This design was run with modified .lib files in place of the original ASAP7 PDK's. Gate delays, capacitances and power were changed (see the excerpt below), so these are not the results of the original ASAP7. The PDK's .lef, .gds and wire RC files are unchanged.

--- src/rtl/mips_pkg.sv ---
// Shared definitions for the MIPS boot/run sequencer and anything that models the core.
package mips_pkg;

   localparam int         NUM_REGS   = 32;
   localparam int         WORD_W     = 32;
   localparam logic [5:0] HLT_OPCODE = 6'b111111;

   typedef enum logic [2:0] {
      ST_IDLE,
      ST_LOAD,
      ST_RINIT,
      ST_CLEAR,
      ST_RUN,
      ST_DUMP,
      ST_DONE
   } boot_state_t;

endpackage

--- src/rtl/mips_boot_ctrl_if.sv ---
// Host streams plus core memory / register-file ports of the boot sequencer.
interface mips_boot_ctrl_if #(
   parameter int ADDR_W = 10
);
   import mips_pkg::*;

   logic              in_valid;
   logic              in_ready;
   logic [WORD_W-1:0] in_data;

   logic              mem_we;
   logic [ADDR_W-1:0] mem_addr;
   logic [WORD_W-1:0] mem_wdata;

   logic              rf_we;
   logic [4:0]        rf_addr;
   logic [WORD_W-1:0] rf_wdata;
   logic [4:0]        rf_raddr;
   logic [WORD_W-1:0] rf_rdata;

   logic              out_valid;
   logic              out_ready;
   logic [WORD_W-1:0] out_data;
   logic              out_last;

   modport master (
      input  in_valid, in_data, rf_rdata, out_ready,
      output in_ready, mem_we, mem_addr, mem_wdata,
             rf_we, rf_addr, rf_wdata, rf_raddr,
             out_valid, out_data, out_last
   );

   modport slave (
      output in_valid, in_data, rf_rdata, out_ready,
      input  in_ready, mem_we, mem_addr, mem_wdata,
             rf_we, rf_addr, rf_wdata, rf_raddr,
             out_valid, out_data, out_last
   );

endinterface

--- src/rtl/mips_boot_ctrl.sv ---
// Loads a program, initialises the register bank, runs the core until HLT or
// timeout, then streams the register bank back to the host.
module mips_boot_ctrl
   import mips_pkg::*;
#(
   parameter int ADDR_W         = 10,
   parameter int DUMP_CNT       = 32,
   parameter int REG_INIT_INDEX = 1,
   parameter int MAX_CYCLES     = 4096
)(
   input  logic              clk1,
   input  logic              rst,
   input  logic              start,
   input  logic [ADDR_W:0]   prog_len,
   mips_boot_ctrl_if.master  bus,
   output logic              core_hold,
   output logic              core_clr,
   input  logic              core_halted,
   output logic              busy,
   output logic              done,
   output logic              timeout,
   output logic [31:0]       run_cycles
);

   localparam int          LCW       = ADDR_W + 1;
   localparam logic [5:0]  LAST_IDX  = 6'(DUMP_CNT - 1);
   localparam logic [5:0]  LAST_REG  = 6'(NUM_REGS - 1);
   localparam logic [31:0] RUN_LIMIT = 32'(MAX_CYCLES - 1);

   boot_state_t     state_q, state_d;
   logic [5:0]      idx_q, idx_d;
   logic [LCW-1:0]  prog_len_q, prog_len_d;
   logic            timeout_q, timeout_d;
   logic [31:0]     run_cycles_q, run_cycles_d;

   logic            start_ok;
   logic            in_hs;
   logic            load_last;
   logic [LCW-1:0]  load_cnt;

   assign start_ok  = start && ((state_q == ST_IDLE) || (state_q == ST_DONE));
   assign in_hs     = (state_q == ST_LOAD) && bus.in_valid;
   assign load_last = in_hs && ((load_cnt + LCW'(1)) == prog_len_q);

   // The 6-bit index can only address the program when memory is tiny.
   generate
      if (ADDR_W > 5) begin : g_wide_load
         logic [LCW-1:0] load_cnt_q, load_cnt_d;

         always_comb begin
            load_cnt_d = load_cnt_q;
            if (start_ok) begin
               load_cnt_d = '0;
            end else if (in_hs) begin
               load_cnt_d = load_cnt_q + LCW'(1);
            end
         end

         always_ff @(posedge clk1 or posedge rst) begin
            if (rst) begin
               load_cnt_q <= '0;
            end else begin
               load_cnt_q <= load_cnt_d;
            end
         end

         assign load_cnt = load_cnt_q;
      end else begin : g_shared_load
         assign load_cnt = LCW'(idx_q);
      end
   endgenerate

   always_comb begin
      state_d       = state_q;
      idx_d         = idx_q;
      prog_len_d    = prog_len_q;
      timeout_d     = timeout_q;
      run_cycles_d  = run_cycles_q;
      bus.in_ready  = 1'b0;
      bus.mem_we    = 1'b0;
      bus.mem_addr  = '0;
      bus.mem_wdata = '0;
      bus.rf_we     = 1'b0;
      bus.rf_addr   = '0;
      bus.rf_wdata  = '0;
      bus.rf_raddr  = '0;
      bus.out_valid = 1'b0;
      bus.out_data  = '0;
      bus.out_last  = 1'b0;
      core_hold     = 1'b1;
      core_clr      = 1'b0;

      case (state_q)
         ST_IDLE, ST_DONE: begin
            if (start) begin
               prog_len_d   = prog_len;
               timeout_d    = 1'b0;
               run_cycles_d = '0;
               idx_d        = '0;
               state_d      = (prog_len != '0) ? ST_LOAD : ST_RINIT;
            end
         end
         ST_LOAD: begin
            bus.in_ready  = 1'b1;
            bus.mem_we    = bus.in_valid;
            bus.mem_addr  = load_cnt[ADDR_W-1:0];
            bus.mem_wdata = bus.in_data;
            if (load_last) begin
               idx_d   = '0;
               state_d = ST_RINIT;
            end else if (in_hs) begin
               idx_d = idx_q + 6'd1;
            end
         end
         ST_RINIT: begin
            bus.rf_we    = 1'b1;
            bus.rf_addr  = idx_q[4:0];
            bus.rf_wdata = (REG_INIT_INDEX != 0) ? {26'b0, idx_q} : '0;
            if (idx_q == LAST_REG) begin
               idx_d   = '0;
               state_d = ST_CLEAR;
            end else begin
               idx_d = idx_q + 6'd1;
            end
         end
         ST_CLEAR: begin
            core_clr = 1'b1;
            state_d  = ST_RUN;
         end
         ST_RUN: begin
            core_hold = 1'b0;
            if (core_halted) begin
               idx_d   = '0;
               state_d = ST_DUMP;
            end else begin
               if (run_cycles_q != '1) begin
                  run_cycles_d = run_cycles_q + 32'd1;
               end
               if (run_cycles_d >= RUN_LIMIT) begin
                  timeout_d = 1'b1;
                  idx_d     = '0;
                  state_d   = ST_DUMP;
               end
            end
         end
         ST_DUMP: begin
            bus.rf_raddr  = idx_q[4:0];
            bus.out_valid = 1'b1;
            bus.out_data  = bus.rf_rdata;
            bus.out_last  = (idx_q == LAST_IDX);
            if (bus.out_ready) begin
               if (idx_q == LAST_IDX) begin
                  idx_d   = '0;
                  state_d = ST_DONE;
               end else begin
                  idx_d = idx_q + 6'd1;
               end
            end
         end
         default: begin
            state_d = ST_IDLE;
         end
      endcase
   end

   always_ff @(posedge clk1 or posedge rst) begin
      if (rst) begin
         state_q      <= ST_IDLE;
         idx_q        <= '0;
         prog_len_q   <= '0;
         timeout_q    <= 1'b0;
         run_cycles_q <= '0;
      end else begin
         state_q      <= state_d;
         idx_q        <= idx_d;
         prog_len_q   <= prog_len_d;
         timeout_q    <= timeout_d;
         run_cycles_q <= run_cycles_d;
      end
   end

   assign busy       = (state_q != ST_IDLE) && (state_q != ST_DONE);
   assign done       = (state_q == ST_DONE);
   assign timeout    = timeout_q;
   assign run_cycles = run_cycles_q;

endmodule

--- src/flat_wrapper.sv ---
// flat-port wrapper written by rule: the top's interface ports become plain ports
module mips_boot_ctrl_flat import mips_pkg::*;
#(
   parameter int ADDR_W         = 10,
   parameter int DUMP_CNT       = 32,
   parameter int REG_INIT_INDEX = 1,
   parameter int MAX_CYCLES     = 4096
)
  (clk1, rst, start, prog_len, core_hold, core_clr, core_halted, busy, done, timeout, run_cycles, bus_in_valid, bus_in_data, bus_rf_rdata, bus_out_ready, bus_in_ready, bus_mem_we, bus_mem_addr, bus_mem_wdata, bus_rf_we, bus_rf_addr, bus_rf_wdata, bus_rf_raddr, bus_out_valid, bus_out_data, bus_out_last);
  mips_boot_ctrl_if #(.ADDR_W(ADDR_W)) bus_i ();
  input  logic clk1;
  input  logic rst;
  input  logic start;
  input  logic [ADDR_W:0] prog_len;
  output logic core_hold;
  output logic core_clr;
  input  logic core_halted;
  output logic busy;
  output logic done;
  output logic timeout;
  output logic [31:0] run_cycles;
  input wire logic [$bits(bus_i.in_valid)-1:0] bus_in_valid;
  input wire logic [$bits(bus_i.in_data)-1:0] bus_in_data;
  input wire logic [$bits(bus_i.rf_rdata)-1:0] bus_rf_rdata;
  input wire logic [$bits(bus_i.out_ready)-1:0] bus_out_ready;
  output wire logic [$bits(bus_i.in_ready)-1:0] bus_in_ready;
  output wire logic [$bits(bus_i.mem_we)-1:0] bus_mem_we;
  output wire logic [$bits(bus_i.mem_addr)-1:0] bus_mem_addr;
  output wire logic [$bits(bus_i.mem_wdata)-1:0] bus_mem_wdata;
  output wire logic [$bits(bus_i.rf_we)-1:0] bus_rf_we;
  output wire logic [$bits(bus_i.rf_addr)-1:0] bus_rf_addr;
  output wire logic [$bits(bus_i.rf_wdata)-1:0] bus_rf_wdata;
  output wire logic [$bits(bus_i.rf_raddr)-1:0] bus_rf_raddr;
  output wire logic [$bits(bus_i.out_valid)-1:0] bus_out_valid;
  output wire logic [$bits(bus_i.out_data)-1:0] bus_out_data;
  output wire logic [$bits(bus_i.out_last)-1:0] bus_out_last;
  assign bus_i.in_valid = bus_in_valid;
  assign bus_i.in_data = bus_in_data;
  assign bus_i.rf_rdata = bus_rf_rdata;
  assign bus_i.out_ready = bus_out_ready;
  assign bus_in_ready = bus_i.in_ready;
  assign bus_mem_we = bus_i.mem_we;
  assign bus_mem_addr = bus_i.mem_addr;
  assign bus_mem_wdata = bus_i.mem_wdata;
  assign bus_rf_we = bus_i.rf_we;
  assign bus_rf_addr = bus_i.rf_addr;
  assign bus_rf_wdata = bus_i.rf_wdata;
  assign bus_rf_raddr = bus_i.rf_raddr;
  assign bus_out_valid = bus_i.out_valid;
  assign bus_out_data = bus_i.out_data;
  assign bus_out_last = bus_i.out_last;
  mips_boot_ctrl #(.ADDR_W(ADDR_W), .DUMP_CNT(DUMP_CNT), .REG_INIT_INDEX(REG_INIT_INDEX), .MAX_CYCLES(MAX_CYCLES)) u_core (.clk1(clk1), .rst(rst), .start(start), .prog_len(prog_len), .bus(bus_i), .core_hold(core_hold), .core_clr(core_clr), .core_halted(core_halted), .busy(busy), .done(done), .timeout(timeout), .run_cycles(run_cycles));
endmodule
--- config.mk ---
export PLATFORM = asap7
export DESIGN_NAME = mips_boot_ctrl_flat
export DESIGN_NICKNAME = d
export VERILOG_FILES = /design/src/rtl/mips_pkg.sv /design/src/rtl/mips_boot_ctrl_if.sv /design/src/rtl/mips_boot_ctrl.sv /design/src/flat_wrapper.sv
export SDC_FILE = /design/constraint.sdc
export NUM_CORES = 1
export LEC_CHECK = 0
export BUFFER_PORTS_ARGS = -buffer_cell BUFx2_ASAP7_75t_R
export CELL_PAD_IN_SITES_DETAIL_PLACEMENT = 1
export CELL_PAD_IN_SITES_GLOBAL_PLACEMENT = 1
export CORE_UTILIZATION = 42
export CORNER = TC
export CTS_BUF_LIST = BUFx4_ASAP7_75t_R BUFx8_ASAP7_75t_R
export DETAILED_ROUTE_END_ITERATION = 8
export GPL_TIMING_DRIVEN = 1
export PLACE_DENSITY = 0.86
export SETUP_SLACK_MARGIN = 10.0
export SYNTH_ARGS = -nofsm -noshare
export SYNTH_HDL_FRONTEND = slang
export SYNTH_SLANG_ARGS = --single-unit
export TC_NLDM_LIB_FILES = /design/modified/asap7sc7p5t_AO_RVT_TT_nldm_211120.lib /design/modified/asap7sc7p5t_INVBUF_RVT_TT_nldm_220122.lib /design/modified/asap7sc7p5t_OA_RVT_TT_nldm_211120.lib /design/modified/asap7sc7p5t_SIMPLE_RVT_TT_nldm_211120.lib /design/modified/asap7sc7p5t_SEQ_RVT_TT_nldm_220123.lib
--- constraint.sdc ---
# times in ps, capacitances in fF
create_clock -name clk1 -period 1405 [get_ports clk1]
set_input_delay 70.25 -clock clk1 [delete_from_list [all_inputs] [get_ports clk1]]
set_output_delay 70.25 -clock clk1 [all_outputs]
set_load 1 [all_outputs]
--- asap7_excerpts/config.mk ---
# Excerpt of asap7/config.mk
# The design's config.mk overrides what is set with ?=.
export DONT_USE_CELLS          = *x1p*_ASAP7* *xp*_ASAP7*
export DONT_USE_CELLS          += SDF* ICG*
export MIN_ROUTING_LAYER       ?= M2
export MIN_CLK_ROUTING_LAYER   ?= M4
export MAX_ROUTING_LAYER       ?= M7
--- asap7_excerpts/tech.lef ---
# Excerpt of asap7/lef/asap7_tech_1x_201209.lef
LAYER M1
  TYPE ROUTING ;
  DIRECTION VERTICAL ;
  PITCH 0.036 ;
  WIDTH 0.018 ;
END M1
LAYER M2
  TYPE ROUTING ;
  DIRECTION HORIZONTAL ;
  WIDTH 0.018 ;
  PITCH 0.045 0.036 ;
END M2
LAYER M3
  TYPE ROUTING ;
  DIRECTION VERTICAL ;
  PITCH 0.036 ;
  WIDTH 0.018 ;
END M3
LAYER M4
  TYPE ROUTING ;
  DIRECTION HORIZONTAL ;
  PITCH 0.048 ;
  WIDTH 0.024 ;
END M4
LAYER M5
  TYPE ROUTING ;
  DIRECTION VERTICAL ;
  PITCH 0.048 ;
  WIDTH 0.024 ;
END M5
LAYER M6
  TYPE ROUTING ;
  DIRECTION HORIZONTAL ;
  PITCH 0.064 ;
  WIDTH 0.032 ;
END M6
LAYER M7
  TYPE ROUTING ;
  DIRECTION VERTICAL ;
  PITCH 0.064 ;
  WIDTH 0.032 ;
  TYPE ROUTING ;
  DIRECTION VERTICAL ;
END M7
# Excerpt of asap7/lef/asap7sc7p5t_28_R_1x_220121a.lef
SITE asap7sc7p5t
  CLASS CORE ;
  SIZE 0.054 BY 0.270 ;
END asap7sc7p5t
--- asap7_excerpts/setRC.tcl ---
# Excerpt of asap7/setRC.tcl
# kohm/um and fF/um, for estimates until the routed wires are extracted.
set_layer_rc -layer M2 -resistance 4.62311E-02 -capacitance 1.84542E-01
set_layer_rc -layer M3 -resistance 3.63251E-02 -capacitance 1.53955E-01
set_layer_rc -layer M4 -resistance 2.03083E-02 -capacitance 1.89434E-01
set_layer_rc -layer M5 -resistance 1.93005E-02 -capacitance 1.71593E-01
set_layer_rc -layer M6 -resistance 1.18619E-02 -capacitance 1.76146E-01
set_layer_rc -layer M7 -resistance 1.25311E-02 -capacitance 1.47030E-01
set_wire_rc -signal -resistance 3.23151E-02 -capacitance 1.73323E-01
set_wire_rc -clock -resistance 5.13971E-02 -capacitance 1.44549E-01
--- asap7_excerpts/modified/cells.lib ---
/* modified .lib: these are not the original PDK's values */
/* Excerpt of the modified library that the flow read. Cells: for some kinds of gate, the type with
   the most instances after synthesis (run 1). It also covers part of the worst setup path after
   layout (run 1). Some of that path's arcs have their delay table, with only the index points near
   the path's slews and loads. Of an arc's conditions, only those that set its delay on the path are
   kept. The other tables are samples, cut to their first index points. Units and nominal
   conditions, the same in each file, are given once. Other cells, attributes and tables are
   omitted. */
/* /design/modified/asap7sc7p5t_AO_RVT_TT_nldm_211120.lib (modified) */
library (asap7sc7p5t_AO_RVT_TT_nldm_211120) {
  delay_model : table_lookup;
  capacitive_load_unit (1,ff);
  leakage_power_unit : "1pW";
  time_unit : "1ps";
  voltage_unit : "1V";
  input_threshold_pct_fall : 50;
  input_threshold_pct_rise : 50;
  nom_voltage : 0.7;
  output_threshold_pct_fall : 50;
  output_threshold_pct_rise : 50;
  slew_lower_threshold_pct_fall : 10;
  slew_lower_threshold_pct_rise : 10;
  slew_upper_threshold_pct_fall : 90;
  slew_upper_threshold_pct_rise : 90;
  lu_table_template (delay_template_7x7_x1) {
    variable_1 : input_net_transition;
    variable_2 : total_output_net_capacitance;
  }
  cell (AO21x1_ASAP7_75t_R) {
    area : 0.08748;
    leakage_power () {
      value : 133.466;
    }
    pin (Y) {
      direction : output;
      function : "(A1 * A2) + (B)";
      max_capacitance : 46.08;
    }
    pin (A1) {
      direction : input;
      capacitance : 0.4337;
    }
    pin (A2) {
      direction : input;
      capacitance : 0.444616;
    }
    pin (B) {
      direction : input;
      capacitance : 0.445175;
    }
  }
  cell (AOI22x1_ASAP7_75t_R) {
    area : 0.1458;
    pin (Y) {
      direction : output;
      function : "(!A1 * !B1) + (!A1 * !B2) + (!A2 * !B1) + (!A2 * !B2)";
      max_capacitance : 46.08;
      timing () {
        related_pin : "A2";
        timing_sense : negative_unate;
        timing_type : combinational;
        when : "(A1 * !B1 * B2)";
        cell_rise (delay_template_7x7_x1) {
          index_1 ("10, 20, 40");
          index_2 ("0.72, 1.44, 2.88");
          values ( \
            "16.312, 20.0692, 27.3124", \
            "20.2589, 24.001, 31.3195", \
            "26.1263, 31.1225, 39.6762" \
          );
        }
      }
    }
    pin (A1) {
      direction : input;
      capacitance : 0.835575;
    }
    pin (A2) {
      direction : input;
      capacitance : 0.940267;
    }
    pin (B1) {
      direction : input;
      capacitance : 0.762415;
    }
    pin (B2) {
      direction : input;
      capacitance : 0.874653;
    }
  }
}
/* /design/modified/asap7sc7p5t_INVBUF_RVT_TT_nldm_220122.lib (modified) */
library (asap7sc7p5t_INVBUF_RVT_TT_nldm_211120) {
  lu_table_template (delay_template_7x7_x1) {
    variable_1 : input_net_transition;
    variable_2 : total_output_net_capacitance;
  }
  power_lut_template (power_template_7x7_x1) {
    variable_1 : input_transition_time;
    variable_2 : total_output_net_capacitance;
  }
  cell (BUFx2_ASAP7_75t_R) {
    area : 0.0729;
    leakage_power () {
      value : 151.433;
    }
    pin (Y) {
      direction : output;
      function : "A";
      max_capacitance : 92.16;
      internal_power () {
        related_pin : "A";
        rise_power (power_template_7x7_x1) {
          index_1 ("5, 10, 20");
          index_2 ("1.44, 2.88");
          values ( \
            "0.10949, 0.114726", \
            "0.107193, 0.111994", \
            "0.102413, 0.105478" \
          );
        }
      }
    }
    pin (A) {
      direction : input;
      capacitance : 0.384681;
    }
  }
  cell (BUFx6f_ASAP7_75t_R) {
    area : 0.1458;
    pin (Y) {
      direction : output;
      function : "A";
      max_capacitance : 184.32;
      timing () {
        related_pin : "A";
        timing_sense : positive_unate;
        timing_type : combinational;
        cell_fall (delay_template_7x7_x1) {
          index_1 ("20, 40, 80");
          index_2 ("23.04, 46.08");
          values ( \
            "53.305, 73.4097", \
            "63.2106, 83.2888", \
            "77.1032, 97.3147" \
          );
        }
      }
    }
    pin (A) {
      direction : input;
      capacitance : 0.866066;
    }
  }
  cell (INVx1_ASAP7_75t_R) {
    area : 0.04374;
    leakage_power () {
      value : 71.6223;
    }
    pin (Y) {
      direction : output;
      function : "!A";
      max_capacitance : 46.08;
      timing () {
        related_pin : "A";
        timing_sense : negative_unate;
        timing_type : combinational;
        cell_rise (delay_template_7x7_x1) {
          index_1 ("5, 10");
          index_2 ("0.72, 1.44");
          values ( \
            "6.83808, 9.74284", \
            "8.61237, 11.4997" \
          );
        }
      }
    }
    pin (A) {
      direction : input;
      capacitance : 0.52074;
    }
  }
}
/* /design/modified/asap7sc7p5t_OA_RVT_TT_nldm_211120.lib (modified) */
library (asap7sc7p5t_OA_RVT_TT_nldm_211120) {
  lu_table_template (delay_template_7x7_x1) {
    variable_1 : input_net_transition;
    variable_2 : total_output_net_capacitance;
  }
  cell (OA21x2_ASAP7_75t_R) {
    area : 0.10206;
    leakage_power () {
      value : 151.149;
    }
    pin (Y) {
      direction : output;
      function : "(A1 * B) + (A2 * B)";
      max_capacitance : 92.16;
      timing () {
        related_pin : "B";
        timing_sense : positive_unate;
        timing_type : combinational;
        when : "(A1 * !A2)";
        cell_fall (delay_template_7x7_x1) {
          index_1 ("160, 320");
          index_2 ("1.44, 2.88");
          values ( \
            "54.4505, 58.6673", \
            "71.9679, 76.8313" \
          );
        }
      }
    }
    pin (A1) {
      direction : input;
      capacitance : 0.460388;
    }
    pin (A2) {
      direction : input;
      capacitance : 0.48546;
    }
    pin (B) {
      direction : input;
      capacitance : 0.475303;
    }
  }
}
/* /design/modified/asap7sc7p5t_SIMPLE_RVT_TT_nldm_211120.lib (modified) */
library (asap7sc7p5t_SIMPLE_RVT_TT_nldm_211120) {
  lu_table_template (delay_template_7x7_x1) {
    variable_1 : input_net_transition;
    variable_2 : total_output_net_capacitance;
  }
  power_lut_template (power_template_7x7_x1) {
    variable_1 : input_transition_time;
    variable_2 : total_output_net_capacitance;
  }
  cell (AND2x2_ASAP7_75t_R) {
    area : 0.08748;
    leakage_power () {
      value : 172.254;
    }
    pin (Y) {
      direction : output;
      function : "(A * B)";
      max_capacitance : 92.16;
      internal_power () {
        related_pin : "B";
        rise_power (power_template_7x7_x1) {
          index_1 ("5, 10");
          index_2 ("1.44, 2.88, 5.76");
          values ( \
            "0.131323, 0.137268, 0.143356", \
            "0.128786, 0.134666, 0.140894" \
          );
        }
      }
    }
    pin (A) {
      direction : input;
      capacitance : 0.314162;
    }
    pin (B) {
      direction : input;
      capacitance : 0.342109;
    }
  }
  cell (AND5x1_ASAP7_75t_R) {
    area : 0.11664;
    pin (Y) {
      direction : output;
      function : "(A * B * C * D * E)";
      max_capacitance : 368.64;
      timing () {
        related_pin : "B";
        timing_sense : positive_unate;
        timing_type : combinational;
        cell_fall (delay_template_7x7_x1) {
          index_1 ("5, 10, 20");
          index_2 ("5.76, 11.52, 23.04");
          values ( \
            "43.0634, 65.3909, 109.86", \
            "45.2163, 67.5379, 112.014", \
            "49.663, 71.994, 116.473" \
          );
        }
      }
    }
    pin (A) {
      direction : input;
      capacitance : 0.335045;
    }
    pin (B) {
      direction : input;
      capacitance : 0.30398;
    }
    pin (C) {
      direction : input;
      capacitance : 0.303377;
    }
    pin (D) {
      direction : input;
      capacitance : 0.304312;
    }
    pin (E) {
      direction : input;
      capacitance : 0.328266;
    }
  }
  cell (NAND2x1_ASAP7_75t_R) {
    area : 0.08748;
    leakage_power () {
      value : 80.2872;
    }
    pin (Y) {
      direction : output;
      function : "(!A) + (!B)";
      max_capacitance : 46.08;
      timing () {
        related_pin : "A";
        timing_sense : negative_unate;
        timing_type : combinational;
        cell_rise (delay_template_7x7_x1) {
          index_1 ("5, 10");
          index_2 ("0.72, 1.44, 2.88");
          values ( \
            "10.896, 14.0084, 20.0789", \
            "12.6971, 15.9117, 21.962" \
          );
        }
      }
    }
    pin (A) {
      direction : input;
      capacitance : 0.663423;
    }
    pin (B) {
      direction : input;
      capacitance : 0.663522;
    }
  }
  cell (NOR2x1_ASAP7_75t_R) {
    area : 0.08748;
    leakage_power () {
      value : 115.709;
    }
    pin (Y) {
      direction : output;
      function : "(!A * !B)";
      max_capacitance : 46.08;
      timing () {
        related_pin : "A";
        timing_sense : negative_unate;
        timing_type : combinational;
        cell_rise (delay_template_7x7_x1) {
          index_1 ("5, 10");
          index_2 ("0.72, 1.44, 2.88");
          values ( \
            "9.49606, 12.3667, 18.0219", \
            "11.0345, 13.9278, 19.6124" \
          );
        }
      }
    }
    pin (A) {
      direction : input;
      capacitance : 0.931265;
    }
    pin (B) {
      direction : input;
      capacitance : 0.945977;
    }
  }
  cell (OR3x1_ASAP7_75t_R) {
    area : 0.08748;
    leakage_power () {
      value : 76.0656;
    }
    pin (Y) {
      direction : output;
      function : "(A) + (B) + (C)";
      max_capacitance : 46.08;
    }
    pin (A) {
      direction : input;
      capacitance : 0.384481;
    }
    pin (B) {
      direction : input;
      capacitance : 0.35949;
    }
    pin (C) {
      direction : input;
      capacitance : 0.359676;
    }
  }
  cell (OR4x1_ASAP7_75t_R) {
    area : 0.10206;
    pin (Y) {
      direction : output;
      function : "(A) + (B) + (C) + (D)";
      max_capacitance : 46.08;
      timing () {
        related_pin : "C";
        timing_sense : positive_unate;
        timing_type : combinational;
        cell_fall (delay_template_7x7_x1) {
          index_1 ("10, 20");
          index_2 ("0.72, 1.44");
          values ( \
            "54.0523, 59.9955", \
            "57.0038, 62.9692" \
          );
        }
      }
    }
    pin (A) {
      direction : input;
      capacitance : 0.387514;
    }
    pin (B) {
      direction : input;
      capacitance : 0.358706;
    }
    pin (C) {
      direction : input;
      capacitance : 0.356055;
    }
    pin (D) {
      direction : input;
      capacitance : 0.368701;
    }
  }
  cell (TIEHIx1_ASAP7_75t_R) {
    area : 0.04374;
    leakage_power () {
      value : 1.03466;
    }
    pin (H) {
      direction : output;
      function : "1";
    }
  }
  cell (XNOR2x2_ASAP7_75t_R) {
    area : 0.16038;
    leakage_power () {
      value : 262.556;
    }
    pin (Y) {
      direction : output;
      function : "(A * B) + (!A * !B)";
      max_capacitance : 92.16;
      timing () {
        related_pin : "A";
        timing_sense : positive_unate;
        timing_type : combinational;
        when : "B";
        cell_rise (delay_template_7x7_x1) {
          index_1 ("5, 10");
          index_2 ("1.44, 2.88, 5.76");
          values ( \
            "23.4613, 27.4207, 34.2203", \
            "24.6983, 28.6572, 35.4582" \
          );
        }
      }
    }
    pin (A) {
      direction : input;
      capacitance : 0.710038;
    }
    pin (B) {
      direction : input;
      capacitance : 0.686454;
    }
  }
}
/* /design/modified/asap7sc7p5t_SEQ_RVT_TT_nldm_220123.lib (modified) */
library (asap7sc7p5t_SEQ_RVT_TT_nldm_220123) {
  lu_table_template (delay_template_7x7) {
    variable_1 : input_net_transition;
    variable_2 : total_output_net_capacitance;
  }
  power_lut_template (passive_power_template_7x1) {
    variable_1 : input_transition_time;
  }
  cell (DFFASRHQNx1_ASAP7_75t_R) {
    area : 0.37908;
    leakage_power () {
      value : 427.061;
    }
    pin (QN) {
      direction : output;
      function : "IQN";
      max_capacitance : 46.08;
      timing () {
        related_pin : "CLK";
        timing_sense : non_unate;
        timing_type : rising_edge;
        cell_fall (delay_template_7x7) {
          index_1 ("20, 40");
          index_2 ("1.44, 2.88, 5.76");
          values ( \
            "74.5959, 85.3213, 101.17", \
            "81.2806, 92.0092, 107.863" \
          );
        }
      }
    }
    pin (CLK) {
      direction : input;
      capacitance : 0.342545;
      internal_power () {
        when : "(!D * !RESETN * !SETN * !QN)";
        rise_power (passive_power_template_7x1) {
          index_1 ("5, 10, 20");
          values ( \
            "0.19759, 0.19544, 0.191829" \
          );
        }
      }
    }
    pin (D) {
      direction : input;
      capacitance : 0.415642;
    }
    pin (RESETN) {
      direction : input;
      capacitance : 0.547445;
    }
    pin (SETN) {
      direction : input;
      capacitance : 0.798793;
    }
    ff (IQN,IQNN) {
      clear : "!SETN";
      clocked_on : "CLK";
      next_state : "!D";
      preset : "!RESETN";
    }
  }
}
The following results are with the modified .lib, not the original.
-- The excerpt's cells in the synthesized netlist (run 1)
- instances and area (cell type ; number ; total area (um^2)):
    AND2x2 ; 86 ; 7.523
    BUFx2 ; 86 ; 6.269
    DFFASRHQNx1 ; 64 ; 24.261
    INVx1 ; 59 ; 2.581
    AO21x1 ; 49 ; 4.287
    OR3x1 ; 40 ; 3.499
    OA21x2 ; 34 ; 3.470
    NOR2x1 ; 30 ; 2.624
    OR4x1 ; 26 ; 2.654
    XNOR2x2 ; 14 ; 2.245
    NAND2x1 ; 13 ; 1.137
    BUFx6f ; 7 ; 1.021
    AND5x1 ; 5 ; 0.583
    AOI22x1 ; 4 ; 0.583
    TIEHIx1 ; 1 ; 0.044
    other types (19) ; 134 ; 15.688
    all cells ; 652 ; 78.470

-- Cell delays on the worst setup path of the routed design (run 1)
Extracted parasitics: loads include the wires, and delays are computed at the effective capacitance, not at the whole load.
- path kind: register to register
- clock arrival at the launching flip-flop: 98.6 ps
- arcs (cell type ; arc ; transitions ; input wire delay (ps) ; input slew (ps) ; fanout ; output load (fF) ; cell delay (ps) ; output arrival (ps)):
    DFFASRHQNx1 ; CLK->QN ; rise->fall ; 0.0 ; 29.6 ; 8 ; 5.23 ; 101.2 ; 199.8
    OR3x1 ; A->Y ; fall->fall ; 0.5 ; 65.4 ; 1 ; 0.63 ; 58.2 ; 258.5
    OR4x1 ; C->Y ; fall->fall ; 0.1 ; 18.3 ; 1 ; 1.13 ; 59.8 ; 318.5
    BUFx6f ; A->Y ; fall->fall ; 0.1 ; 24.9 ; 29 ; 23.10 ; 52.3 ; 370.9
    OR3x1 ; A->Y ; fall->fall ; 7.7 ; 58.1 ; 16 ; 17.89 ; 141.2 ; 519.8
    OA21x2 ; B->Y ; fall->fall ; 3.1 ; 197.8 ; 2 ; 1.48 ; 58.7 ; 581.6
    OA211x2 ; C->Y ; fall->fall ; 0.1 ; 16.9 ; 2 ; 0.77 ; 44.2 ; 625.9
    AND5x1 ; B->Y ; fall->fall ; 0.0 ; 14.8 ; 9 ; 7.07 ; 51.6 ; 677.6
    OR4x1 ; B->Y ; fall->fall ; 0.9 ; 65.3 ; 2 ; 1.62 ; 75.6 ; 754.0
    AOI22x1 ; A2->Y ; fall->rise ; 0.1 ; 31.4 ; 1 ; 0.66 ; 23.2 ; 777.4
- data arrival time: 777.4 ps
- data required time: 1480.4 ps
- path slack: 702.9 ps

The following results are with the modified .lib, not the original.
==> impl_metrics.csv, run 1 <==
group,metric,value,unit
synthesis,postSynth.topFlopCell,"DFFASRHQNx1_ASAP7_75t_R",
clock_tree,clk_latency,100,ps
clock_tree,cts_hold_buf,8,
synthesis,synth_comb_area_leader,"simple AND/OR/NAND/NOR gates",
floorplan,die_h,15.7,um
setup_path,slowest_stage,"OR3x1_ASAP7_75t_R",
grt,wire_length_of_the_first_global_routing_pass,3200,um
power,p_comb_frac,0.620,
timing,min_period_over_period,0.500,
timing,finalMaxSlewViolations,0,
timing,slew-limit-headroom,0.227,
timing,fmaxAchievable,1420,MHz
drt,drt_wl_total,2110,um
power,power-per-cell-area,2470,mW/mm^2
cells_and_area,post_route_cells_drive_above_1_share,0.462,
cells_and_area,final_cell_mix,"224 x BUFx2_ASAP7_75t_R, 86 x AND2x2_ASAP7_75t_R, 64 x DFFASRHQNx1_ASAP7_75t_R, 64 x TIEHIx1_ASAP7_75t_R, 58 x INVx1_ASAP7_75t_R",
grt,grt.total_usage,0.101,
setup_path,critical_path_peak_fanout,29,
clock_tree,cts-buffers-inserted,9,
grt,grt_start_max_net_pins,65,
floorplan,floorplan.initialDensity,0.427,
power,ir_drop_worst_vdd,0.730,mV
power,clockPowerShare,0.125,
timing,tns,0,ps
grt,first_global_vias,6099,
synthesis,mappedNetlistArea,78.5,sq um
setup_path,arrival,777,ps
power,netSwitchingFraction,0.428,
synthesis,synthDominantCellAreaShare,0.309,
power,total_switching_power,101,uW
clock_tree,cts_tree,"built",
floorplan,floorplan.die_area,245,sq um
floorplan,die_w,15.7,um
setup_path,worst_setup_path_end_kind,"flip-flop",
drt,drcViolationCount,0,
synthesis,synth_warnings,1,
power,p_int,135,uW
synthesis,synth_compound_area_frac,0.220,
clock_tree,cts.htree.levels,3,
placed_design,place.gp.congestion,0.551,
drt,vias_per_cell,6.72,
synthesis,synth_seq_area_share,0.309,
min_path,hold_path_class,"primary input to flip-flop",
floorplan,rows,50,
setup_path,timing_worst_setup_path_type,"flip-flop to flip-flop",
timing,fin_crit,702,ps
placed_design,dp_cells,953,
floorplan,i_o_pin_cnt,239,
timing,finalHoldViolations,0,
grt,grt.overflow.total,0,
synthesis,synth_cell_types,34,
floorplan,core,184,sq um
cells_and_area,antenna_cells,0,
cells_and_area,area.growth.synth_to_final,21.8,%
drt,route.vias.total,6594,
timing,fin_skew,5.82,ps
clock_tree,numClockSinks,64,
clock_tree,cts_resized,0,
synthesis,synth.avg_cell_area,0.120,sq um
synthesis,synth_area_leader_cell,"DFFASRHQNx1_ASAP7_75t_R",
timing,unrepaired_setup_endpoints_after_global_routing,"no",
power,pwr-share-seq,0.255,
synthesis,ys_ff_latch,64,
power,leakage_dissipation,0.0907,uW
setup_path,crit_required,1480,ps
clock_tree,clkTransAtPathRegs,30,ps
clock_tree,clockBufferDepth,2,
synthesis,yosys.area_share.xor_xnor,0.0388,
synthesis,synth_adder_area_share,0,
placed_design,port_buffers,212,
synthesis,netlist_instances,652,
timing,worstMarginPinSlew,247,ps
timing,fin_hold_ws,13.4,ps
synthesis,post_synthesis_share_of_cell_area_spent_on_and_or_nand_and_nor_gates,0.297,
synthesis,postSynth.asyncResetShare,1.00,
synthesis,synth.top_cells.by_area,"DFFASRHQNx1_ASAP7_75t_R 31%, AND2x2_ASAP7_75t_R 9.6%, BUFx2_ASAP7_75t_R 8.0%",
setup_path,timing.critical_path.from_type,"flip-flop",
drt,detail_route.wl_per_cell,2.15,um
setup_path,cpPeakStageDelay,141,ps
cells_and_area,layoutNonFillerInstCount,981,
clock_tree,cts_setup_buffers,0,
job,drv.max_cap_violation_count,0,
cells_and_area,finalNetCount,957,
status,status,"finished, final reports clean",
timing,setup_viol,0,
cells_and_area,n_fill_cell,1436,
placed_design,place.detailed.hpwl,1610,um
drt,dr.first_iter.drc_count,126,
setup_path,critical_path.cell_chain,"OR3x1 -> OR4x1 -> BUFx6f -> OR3x1 -> OA21x2 -> OA211x2 -> AND5x1 -> OR4x1 -> AOI22x1",
drt,detail_route.first_pass.iterations,3,
clock_tree,cts.root.buffer_cell,"BUFx4_ASAP7_75t_R",
cells_and_area,layout_commonest_cell,"BUFx2_ASAP7_75t_R",
drt,detail-route-antenna-nets,0,
## synthesized netlist by cell type (4+ instances only)
| library cell | n |
|---|---|
| INVx1_ASAP7_75t_R | 59 |
| AND2x2_ASAP7_75t_R | 86 |
| XNOR2x2_ASAP7_75t_R | 14 |
| OR5x1_ASAP7_75t_R | 6 |
| OR4x1_ASAP7_75t_R | 26 |
| AO22x1_ASAP7_75t_R | 14 |
| AND5x1_ASAP7_75t_R | 5 |
| AOI21x1_ASAP7_75t_R | 9 |
| AND3x1_ASAP7_75t_R | 15 |
| NOR2x1_ASAP7_75t_R | 30 |
| OR2x2_ASAP7_75t_R | 19 |
| OR3x1_ASAP7_75t_R | 40 |
| BUFx6f_ASAP7_75t_R | 7 |
| AO32x1_ASAP7_75t_R | 4 |
| NOR3x1_ASAP7_75t_R | 6 |
| OAI22x1_ASAP7_75t_R | 4 |
| BUFx3_ASAP7_75t_R | 6 |
| OA21x2_ASAP7_75t_R | 34 |
| AO21x1_ASAP7_75t_R | 49 |
| AOI22x1_ASAP7_75t_R | 4 |
| NAND2x1_ASAP7_75t_R | 13 |
| BUFx2_ASAP7_75t_R | 86 |
| DFFASRHQNx1_ASAP7_75t_R | 64 |
| OAI21x1_ASAP7_75t_R | 29 |
| XOR2x2_ASAP7_75t_R | 5 |
## sequential cells by signal, indices dropped and copies added (netlist names)
register	count
u_core.g_wide_load.load_cnt_q	11
u_core.idx_q	6
u_core.prog_len_q	11
u_core.run_cycles	32
u_core.state_q	3
u_core.timeout	1
## kinds of logic (layout without fill, tap and decap cells)
kind of cell | Yosys count | count (layout)
flip-flops | 64 | 64
XOR/XNOR | 19 | 19
other | 2 | 90
buffers and inverters | 159 | 300
AO/OA/AOI/OAI | 157 | 157
AND/OR/NAND/NOR | 251 | 251
## worst max-delay path, delay by kind of cell (launching register included)
kind | cells | cell delay (ps)
buffers and inverters | 1 | 52
AND/OR/NAND/NOR | 5 | 386
AO/OA/AOI/OAI | 3 | 126
flip-flops | 1 | 101
## worst paths after layout
path / startpoint / end / slack [ps] / depth (start not counted)
min in group asynchronous: rst / u_core.prog_len_q[6] / 20 / 2
min: bus_out_ready / u_core.state_q[1] / 13 / 3
max: u_core.run_cycles[7] / u_core.state_q[1] / 703 / 9
max reg2reg: u_core.run_cycles[7] / u_core.state_q[1] / 703 / 9
max in group asynchronous: rst / u_core.run_cycles[20] / 1336 / 2
min reg2reg: u_core.run_cycles[29] / u_core.run_cycles[29] / 70 / 1
## layer usage
layer	global-route usage	wire, um	vias to the layer above
M4	0.0377	227	131
M3	0.198	975	427
M5	0.0315	120	0
M2	0.229	787	3526
M7	0	0	-
M6	0	0	0
M1	-	-	2510
## per-stage QoR
step	cell area [sq um]	total power, uW	setup slack [ps]	utilization
finish	95.6	236	703	0.520
global route	95.6	248	688	0.520
CTS	95.3	237	710	0.519
detailed placement	92.9	207	718	0.506
global placement	92.9	205	725	0.506
floorplan	82.3	179	813	-
## cell type report
| class | count | area (sq um) | area share |
|---|---|---|---|
| multi-input combinational | 427 | 43.6 | 0.456 |
| clock inverter | 2 | 0.146 | 0.00153 |
| clock buffer | 14 | 1.65 | 0.0172 |
| inverter | 59 | 2.60 | 0.0272 |
| tap | 100 | 2.92 | 0.0305 |
| sequential | 64 | 24.3 | 0.254 |
| timing repair buffer | 225 | 16.5 | 0.172 |
| tie | 90 | 3.94 | 0.0412 |
## power groups by stage
stage	Sequential (uW)	Clock [uW]	Combinational, uW
floorplan	52.5	0	126
global placement	60.8	0	144
detailed placement	61.4	0	146
CTS	60.3	29.9	147
global route	61.7	31.6	155
finish	60.3	29.5	146
No activity file was read; power rests on OpenSTA's default activity.
==> run 2: changes to the inputs <==
--- a/config.mk
+++ b/config.mk
@@ -5,15 +5,16 @@
 export SDC_FILE = /design/constraint.sdc
 export NUM_CORES = 1
 export LEC_CHECK = 0
+export ABC_AREA = 1
 export BUFFER_PORTS_ARGS = -buffer_cell BUFx2_ASAP7_75t_R
 export CELL_PAD_IN_SITES_DETAIL_PLACEMENT = 1
 export CELL_PAD_IN_SITES_GLOBAL_PLACEMENT = 1
-export CORE_UTILIZATION = 42
+export CORE_UTILIZATION = 36
 export CORNER = TC
 export CTS_BUF_LIST = BUFx4_ASAP7_75t_R BUFx8_ASAP7_75t_R
 export DETAILED_ROUTE_END_ITERATION = 8
 export GPL_TIMING_DRIVEN = 1
-export PLACE_DENSITY = 0.86
+export PLACE_DENSITY = 0.76
 export SETUP_SLACK_MARGIN = 10.0
 export SYNTH_ARGS = -nofsm -noshare
 export SYNTH_HDL_FRONTEND = slang
==> constraint.sdc (replaced) <==
# times in ps, capacitances in fF
create_clock -name clk1 -period 600 [get_ports clk1]
set_input_delay 30 -clock clk1 [delete_from_list [all_inputs] [get_ports clk1]]
set_output_delay 30 -clock clk1 [all_outputs]
set_load 1 [all_outputs]
The following results are with the modified .lib, not the original.
==> impl_metrics.csv, run 2 <==
group,metric,value,unit
cells_and_area,post_route_cells_drive_above_1_share,0.368,
clock_tree,numClockSinks,64,
drt,route.vias.total,7187,
drt,routedLengthm2,966,um
drt,m4RoutedLength,305,um
setup_path,slowest_stage,"DFFASRHQNx1_ASAP7_75t_R",
status,status,"finished, final reports clean",
synthesis,synth_most_common_cell,"NAND2x1_ASAP7_75t_R",
synthesis,synth.top_cells.by_area,"DFFASRHQNx1_ASAP7_75t_R 26%, NAND2x1_ASAP7_75t_R 12%, NOR2x1_ASAP7_75t_R 11%",
synthesis,netlist_instances,803,
timing,setup_viol,0,
floorplan,die_w,18.1,um
job,drv.max_cap_violation_count,0,
drt,detail-route-antenna-nets,0,
placed_design,place.detailed.hpwl,1920,um
floorplan,rows,59,
cells_and_area,final_cell_mix,"242 x BUFx2_ASAP7_75t_R, 126 x NAND2x1_ASAP7_75t_R, 113 x NOR2x1_ASAP7_75t_R",
floorplan,floorplan.die_area,326,sq um
drt,drcViolationCount,0,
synthesis,postSynth.asyncResetShare,1.00,
setup_path,crit_required,570,ps
clock_tree,clkTransAtPathRegs,31,ps
synthesis,synthDominantCellAreaShare,0.261,
timing,fmaxAchievable,2030,MHz
power,ir_drop_worst_vdd,2.60,mV
setup_path,timing_worst_setup_path_type,"flip-flop to output port",
grt,wire_length_of_the_first_global_routing_pass,3680,um
cells_and_area,antenna_cells,0,
cells_and_area,post-route-util,0.439,
setup_path,timing.critical_path.to,"bus_mem_wdata[0]",
setup_path,critical_path_peak_fanout,36,
floorplan,i_o_pin_cnt,239,
timing,finalHoldViolations,0,
drt,drt_wl_total,2380,um
power,total_power,448,uW
setup_path,critical_path.cell_chain,"INVx2 -> NAND3x1 -> INVx1 -> BUFx6f -> AND2x2 -> BUFx2",
setup_path,setup.reg_to_reg.worst_slack,114,ps
cells_and_area,n_fill_cell,1846,
drt,detail_route.first_pass.iterations,4,
setup_path,rr_startpoint,"u_core.run_cycles[6]",
synthesis,synth_seq_area_share,0.261,
clock_tree,cts_tree,"built",
setup_path,startpoint,"u_core.state_q[0]",
clock_tree,cts_setup_buffers,0,
synthesis,post_synth_most_frequent_cells,"126 x NAND2x1_ASAP7_75t_R, 113 x NOR2x1_ASAP7_75t_R, 109 x INVx1_ASAP7_75t_R",
floorplan,die_h,18.1,um
min_path,hold_path_class,"primary input to async pin",
clock_tree,cts.htree.levels,3,
power,leakage_dissipation,0.103,uW
timing,fin_crit,493,ps
clock_tree,clk_latency,99,ps
cells_and_area,largest_reg_flops,32,
synthesis,synth_warnings,1,
drt,vias_per_cell,6.14,
floorplan,floorplan.initialDensity,0.364,
grt,grt.overflow.total,0,
timing,worst_slack,107,ps
setup_path,critical_path.reg2reg.endpoint,"u_core.state_q[2]",
floorplan,core,255,sq um
synthesis,mappedNetlistArea,93.0,sq um
setup_path,cpPeakStageDelay,92,ps
timing,slew-limit-headroom,0.489,
drt,detail_route.wl_per_cell,2.04,um
setup_path,arrival,463,ps
timing,unrepaired_setup_endpoints_after_global_routing,"no",
setup_path,worst_setup_path_end_kind,"output port",
clock_tree,cts.root.buffer_cell,"BUFx4_ASAP7_75t_R",
synthesis,ys_ff_latch,64,
timing,worstMarginPinSlew,164,ps
placed_design,place_area,108,sq um
clock_tree,cts_resized,0,
drt,dr_wl_m3,1050,um
setup_path,worst-r2r-cell-count,17,
synthesis,synth_cell_types,32,
placed_design,pre_cts_slack,135,ps
setup_path,timing.critical_path.from_type,"flip-flop",
timing,min_period_over_period,0.822,
timing,fin_skew,6.42,ps
placed_design,port_buffers,212,
cells_and_area,area.growth.synth_to_final,20.6,%
grt,first_global_vias,7023,
power,power-per-cell-area,3990,mW/mm^2
grt,grt_start_max_net_pins,65,
timing,tns,0,ps
synthesis,synth.avg_cell_area,0.116,sq um
cells_and_area,finalNetCount,1128,
synthesis,synth_area_leader_cell,"DFFASRHQNx1_ASAP7_75t_R",
cells_and_area,layout_commonest_cell,"BUFx2_ASAP7_75t_R",
clock_tree,cts-buffers-inserted,9,
timing,finalMaxSlewViolations,0,
synthesis,postSynth.topFlopCell,"DFFASRHQNx1_ASAP7_75t_R",
placed_design,place.gp.congestion,0.554,
cells_and_area,fin_area,112,sq um
drt,dr.first_iter.drc_count,159,
grt,grt.total_usage,0.0880,
clock_tree,clockBufferDepth,2,
[run 2: cell count changes in the layout (fill, tap and decap cells not counted), sizes merged, moves of 13 or more]
| cell | change |
|---|---|
| OR4 | -26 |
| OR2 | -19 |
| OAI21 | +13 |
| BUF | +22 |
| INV | +55 |
| NOR2 | +94 |
| XOR2 | +16 |
| AND2 | -19 |
| AO21 | -21 |
| OR3 | -38 |
| NAND2 | +125 |
| NAND3 | +29 |
| OA21 | -34 |
[run 2: per-layer routing]
layer,vias to the layer above,part of all wire,track usage
M7,-,0,0
M6,0,0,0
M5,0,0.026,0.0200
M4,69,0.13,0.0329
M3,438,0.44,0.166
M2,3871,0.41,0.212
M1,2809,-,-
[run 2: power breakdown]
| group | switching (uW) | internal, uW | leakage (uW) |
|---|---|---|---|
| combinational | 158 | 115 | 0.0863 |
| clock | 38.3 | 28.6 | 0.00224 |
| sequential | 24.6 | 83.2 | 0.0140 |
| total | 221 | 227 | 0.103 |
[run 2: worst max-delay path, delay by kind of cell (launching register included)]
kind,cells,cell delay (ps)
flops,1,92
simple gates,2,118
buf+inv,4,146
[run 2: logic make-up after synthesis]
family,Yosys count,synth area share
AOI/OAI and AO/OA,119,0.146
and+or+nand+nor,379,0.409
other,2,0.000941
buffers and inverters,216,0.144
DFF,64,0.261
xor gates and xnor gates,23,0.0397
[run 2: final cells by class]
| type | instances | area (sq um) | area share |
|---|---|---|---|
| flip-flops and latches | 64 | 24.3 | 0.216 |
| repair buffers | 248 | 18.5 | 0.165 |
| well taps | 118 | 3.44 | 0.0307 |
| clock buffers | 13 | 1.47 | 0.0131 |
| inverters | 113 | 5.06 | 0.0451 |
| clock inverters | 3 | 0.190 | 0.00169 |
| multi-input cells | 521 | 55.2 | 0.493 |
| tie cells | 90 | 3.94 | 0.0351 |
[run 2: timing repair]
item                                   4_1_cts  5_1_grt
setup endpoints to repair                    0        0
endpoints found under the hold margin       86        0
hold buffers                                30        0
[run 2: through the flow]
step | hold WS (ps) | instances
after floorplan | 40.4 | 891
final | 6.96 | 1170
after global placement | 71.4 | 1124
after global routing | 7.26 | 1170
after detailed placement | 71.4 | 1124
after CTS | 3.21 | 1170
[run 2: worst min-delay path by stage]
stage	from	end	slack, ps	cells past startpoint
floorplan	prog_len[8]	u_core.prog_len_q[8]	40	1
global route	rst	u_core.g_wide_load.load_cnt_q[7]	7	4
detailed placement	prog_len[3]	u_core.prog_len_q[3]	71	2
finish	rst	u_core.prog_len_q[3]	7	4
global placement	prog_len[3]	u_core.prog_len_q[3]	71	2
CTS	rst	u_core.g_wide_load.load_cnt_q[4]	3	4
==> run 3: changes to the inputs <==
--- a/config.mk
+++ b/config.mk
@@ -5,16 +5,16 @@
 export SDC_FILE = /design/constraint.sdc
 export NUM_CORES = 1
 export LEC_CHECK = 0
-export ABC_AREA = 1
+export ABC_AREA = 0
 export BUFFER_PORTS_ARGS = -buffer_cell BUFx2_ASAP7_75t_R
 export CELL_PAD_IN_SITES_DETAIL_PLACEMENT = 1
 export CELL_PAD_IN_SITES_GLOBAL_PLACEMENT = 1
-export CORE_UTILIZATION = 36
+export CORE_UTILIZATION = 39
 export CORNER = TC
 export CTS_BUF_LIST = BUFx4_ASAP7_75t_R BUFx8_ASAP7_75t_R
 export DETAILED_ROUTE_END_ITERATION = 8
 export GPL_TIMING_DRIVEN = 1
-export PLACE_DENSITY = 0.76
+export PLACE_DENSITY = 0.8
 export SETUP_SLACK_MARGIN = 10.0
 export SYNTH_ARGS = -nofsm -noshare
 export SYNTH_HDL_FRONTEND = slang
==> constraint.sdc (replaced) <==
# times in ps, capacitances in fF
create_clock -name clk1 -period 460 [get_ports clk1]
set_input_delay 23 -clock clk1 [delete_from_list [all_inputs] [get_ports clk1]]
set_output_delay 23 -clock clk1 [all_outputs]
set_load 1 [all_outputs]
The following results are with the modified .lib, not the original.
==> impl_metrics.csv, run 3 (synthesized netlist as in run 1, its figures left out) <==
group,metric,value,unit
drt,routedLengthm2,853,um
setup_path,timing_worst_setup_path_type,"flip-flop to flip-flop",
setup_path,rr_startpoint,"u_core.run_cycles[13]",
min_path,hold_path_class,"primary input to flip-flop",
timing,slew-limit-headroom,0.256,
cells_and_area,finalNetCount,1067,
setup_path,crit_required,539,ps
clock_tree,clk_latency,103,ps
drt,route.vias.total,7351,
clock_tree,clkTransAtPathRegs,31,ps
floorplan,core,199,sq um
placed_design,place.detailed.hpwl,1740,um
power,p_comb_frac,0.686,
grt,grt.total_usage,0.104,
timing,worstMarginPinSlew,238,ps
power,power-per-cell-area,7300,mW/mm^2
clock_tree,cts.htree.levels,3,
power,pwr-share-seq,0.203,
setup_path,arrival,637,ps
clock_tree,cts-buffers-inserted,9,
cells_and_area,largest_reg_flops,32,
drt,detail_route.wl_per_cell,2.16,um
power,p_int,473,uW
grt,grt.overflow.total,0,
floorplan,i_o_pin_cnt,239,
timing,finalMaxSlewViolations,0,
cells_and_area,antenna_cells,0,
grt,wire_length_of_the_first_global_routing_pass,3540,um
power,clockPowerShare,0.112,
placed_design,port_buffers,212,
setup_path,cp.depth,9,
drt,m4RoutedLength,219,um
drt,dr_wl_m3,1160,um
setup_path,timing.critical_path.from_type,"flip-flop",
cells_and_area,layout_commonest_cell,"BUFx2_ASAP7_75t_R",
placed_design,pre_cts_slack,-126,ps
setup_path,worst_setup_path_end_kind,"flip-flop",
grt,first_global_vias,7061,
setup_path,critical_path_peak_fanout,5,
placed_design,place.gp.congestion,0.562,
drt,detail_route.first_pass.iterations,4,
clock_tree,numClockSinks,64,
floorplan,floorplan.initialDensity,0.395,
floorplan,rows,52,
power,total_switching_power,340,uW
drt,drt_wl_total,2370,um
floorplan,die_w,16.2,um
setup_path,critical_path.reg2reg.endpoint,"u_core.state_q[1]",
status,status,"finished, violations left",
setup_path,timing.critical_path.to,"u_core.state_q[1]",
timing,fmaxAchievable,1790,MHz
drt,vias_per_cell,6.71,
power,netSwitchingFraction,0.418,
timing,fin_hold_ws,7.09,ps
setup_path,startpoint,"u_core.run_cycles[13]",
drt,dr.first_iter.drc_count,108,
clock_tree,cts_tree,"built",
power,ir_drop_worst_vdd,2.13,mV
floorplan,floorplan.die_area,262,sq um
setup_path,setup.reg_to_reg.worst_slack,-97,ps
clock_tree,cts.root.buffer_cell,"BUFx4_ASAP7_75t_R",
clock_tree,clockBufferDepth,2,
setup_path,cpPeakStageDelay,90,ps
timing,setup_viol,11,
setup_path,critPathBufInv,1,
timing,fin_crit,557,ps
grt,grt_start_max_net_pins,65,
timing,unrepaired_setup_endpoints_after_global_routing,"yes",
power,leakage_dissipation,0.130,uW
timing,min_period_over_period,1.21,
cells_and_area,area.growth.synth_to_final,42.0,%
setup_path,critical_path.top_delay_family,"simple AND/OR/NAND/NOR gates",
cells_and_area,post_route_cells_drive_above_1_share,0.529,
setup_path,slowest_stage,"DFFASRHQNx1_ASAP7_75t_R",
job,drv.max_cap_violation_count,0,
timing,fin_skew,7.97,ps
status,failed_checks,"negative setup slack",
timing,worst_slack,-97.4,ps
setup_path,worst-r2r-cell-count,9,
floorplan,die_h,16.2,um
drt,drcViolationCount,0,
timing,finalHoldViolations,0,
cells_and_area,final_cell_mix,"244 x BUFx2_ASAP7_75t_R, 86 x AND2x2_ASAP7_75t_R, 83 x BUFx6f_ASAP7_75t_R",
drt,detail-route-antenna-nets,0,
setup_path,critical_path.cell_chain,"BUFx6f -> OR3x1 -> OR3x1 -> OR5x1 -> OR4x1 -> AND5x2 -> AND5x2 -> OR4x1 -> AOI22x1",
run 3: cell count changes in the layout (fill, tap and decap cells not counted), sizes merged, moves of 16 or more:
cell	change
OR2	+19
OA21	+34
AND2	+19
AO21	+21
INV	-53
NOR2	-94
NAND2	-125
OR4	+27
BUF	+84
XOR2	-16
OR3	+38
NAND3	-29
run 3: through the flow:
stage | cell area (sq um) | TNS (ps) | cells | power [uW] | util
2_1_floorplan | 82.5 | -1083 | 740 | 546 | -
3_3_place_gp | 104 | -997 | 1029 | 689 | 0.521
3_5_place_dp | 104 | -1086 | 1029 | 696 | 0.521
4_1_cts | 109 | -908 | 1084 | 794 | 0.549
5_1_grt | 111 | -960 | 1095 | 852 | 0.561
6_report | 111 | -822 | 1095 | 813 | 0.561
run 3: layer usage:
metal  track usage  part of all wire
M2           0.221              0.36
M3           0.216              0.49
M4          0.0329             0.092
M5          0.0382             0.059
M6               0                 0
M7               0                 0
run 3: power groups by stage:
stage / combinational [uW] / clock [uW] / sequential, uW
after floorplan: 385 / 0 / 160
after global placement: 523 / 0 / 166
after detailed placement: 529 / 0 / 167
after CTS: 538 / 91.4 / 164
after global routing: 587 / 96.9 / 168
final: 557 / 90.7 / 165
run 3: worst reg2reg max path, stage delays in order (launching register included):
cell,delay (ps)
DFFASRHQNx1_ASAP7_75t_R,90
BUFx6f_ASAP7_75t_R,44
OR3x1_ASAP7_75t_R,46
OR3x1_ASAP7_75t_R,45
OR5x1_ASAP7_75t_R,77
OR4x1_ASAP7_75t_R,70
AND5x2_ASAP7_75t_R,39
AND5x2_ASAP7_75t_R,38
OR4x1_ASAP7_75t_R,63
AOI22x1_ASAP7_75t_R,22
run 3: worst min-delay path by stage:
stage                 from                               end  slack [ps]  cells after the start
6_report       prog_len[0]              u_core.prog_len_q[0]           7                      4
3_5_place_dp   prog_len[3]              u_core.prog_len_q[3]          62                      2
4_1_cts                rst  u_core.g_wide_load.load_cnt_q[0]           1                      3
5_1_grt        prog_len[0]              u_core.prog_len_q[0]         0.8                      4
2_1_floorplan  prog_len[1]              u_core.prog_len_q[1]          34                      1
3_3_place_gp   prog_len[3]              u_core.prog_len_q[3]          62                      2
run 3: final cells by class:
| cell class | count | area, sq um |
|---|---|---|
| well taps | 104 | 3.03 |
| tie cells | 90 | 3.94 |
| flip-flops and latches | 64 | 24.3 |
| inverters | 59 | 2.62 |
| fillers | 1568 | 87.2 |
| clock inverters | 4 | 0.277 |
| multi-input cells | 429 | 44.7 |
| repair buffers | 333 | 31.1 |
| clock buffers | 12 | 1.44 |
run 3: timing repair:
| item | 4_1_cts | 5_1_grt |
|---|---|---|
| hold buffers | 29 | 3 |
| pin swaps | 12 | 19 |
| cloned | 3 | 4 |
| setup buffers | 8 | 5 |
| gates resized for setup | 3 | 18 |
| hold endpoints to repair | 78 | 7 |
| setup endpoints to repair | 42 | 95 |
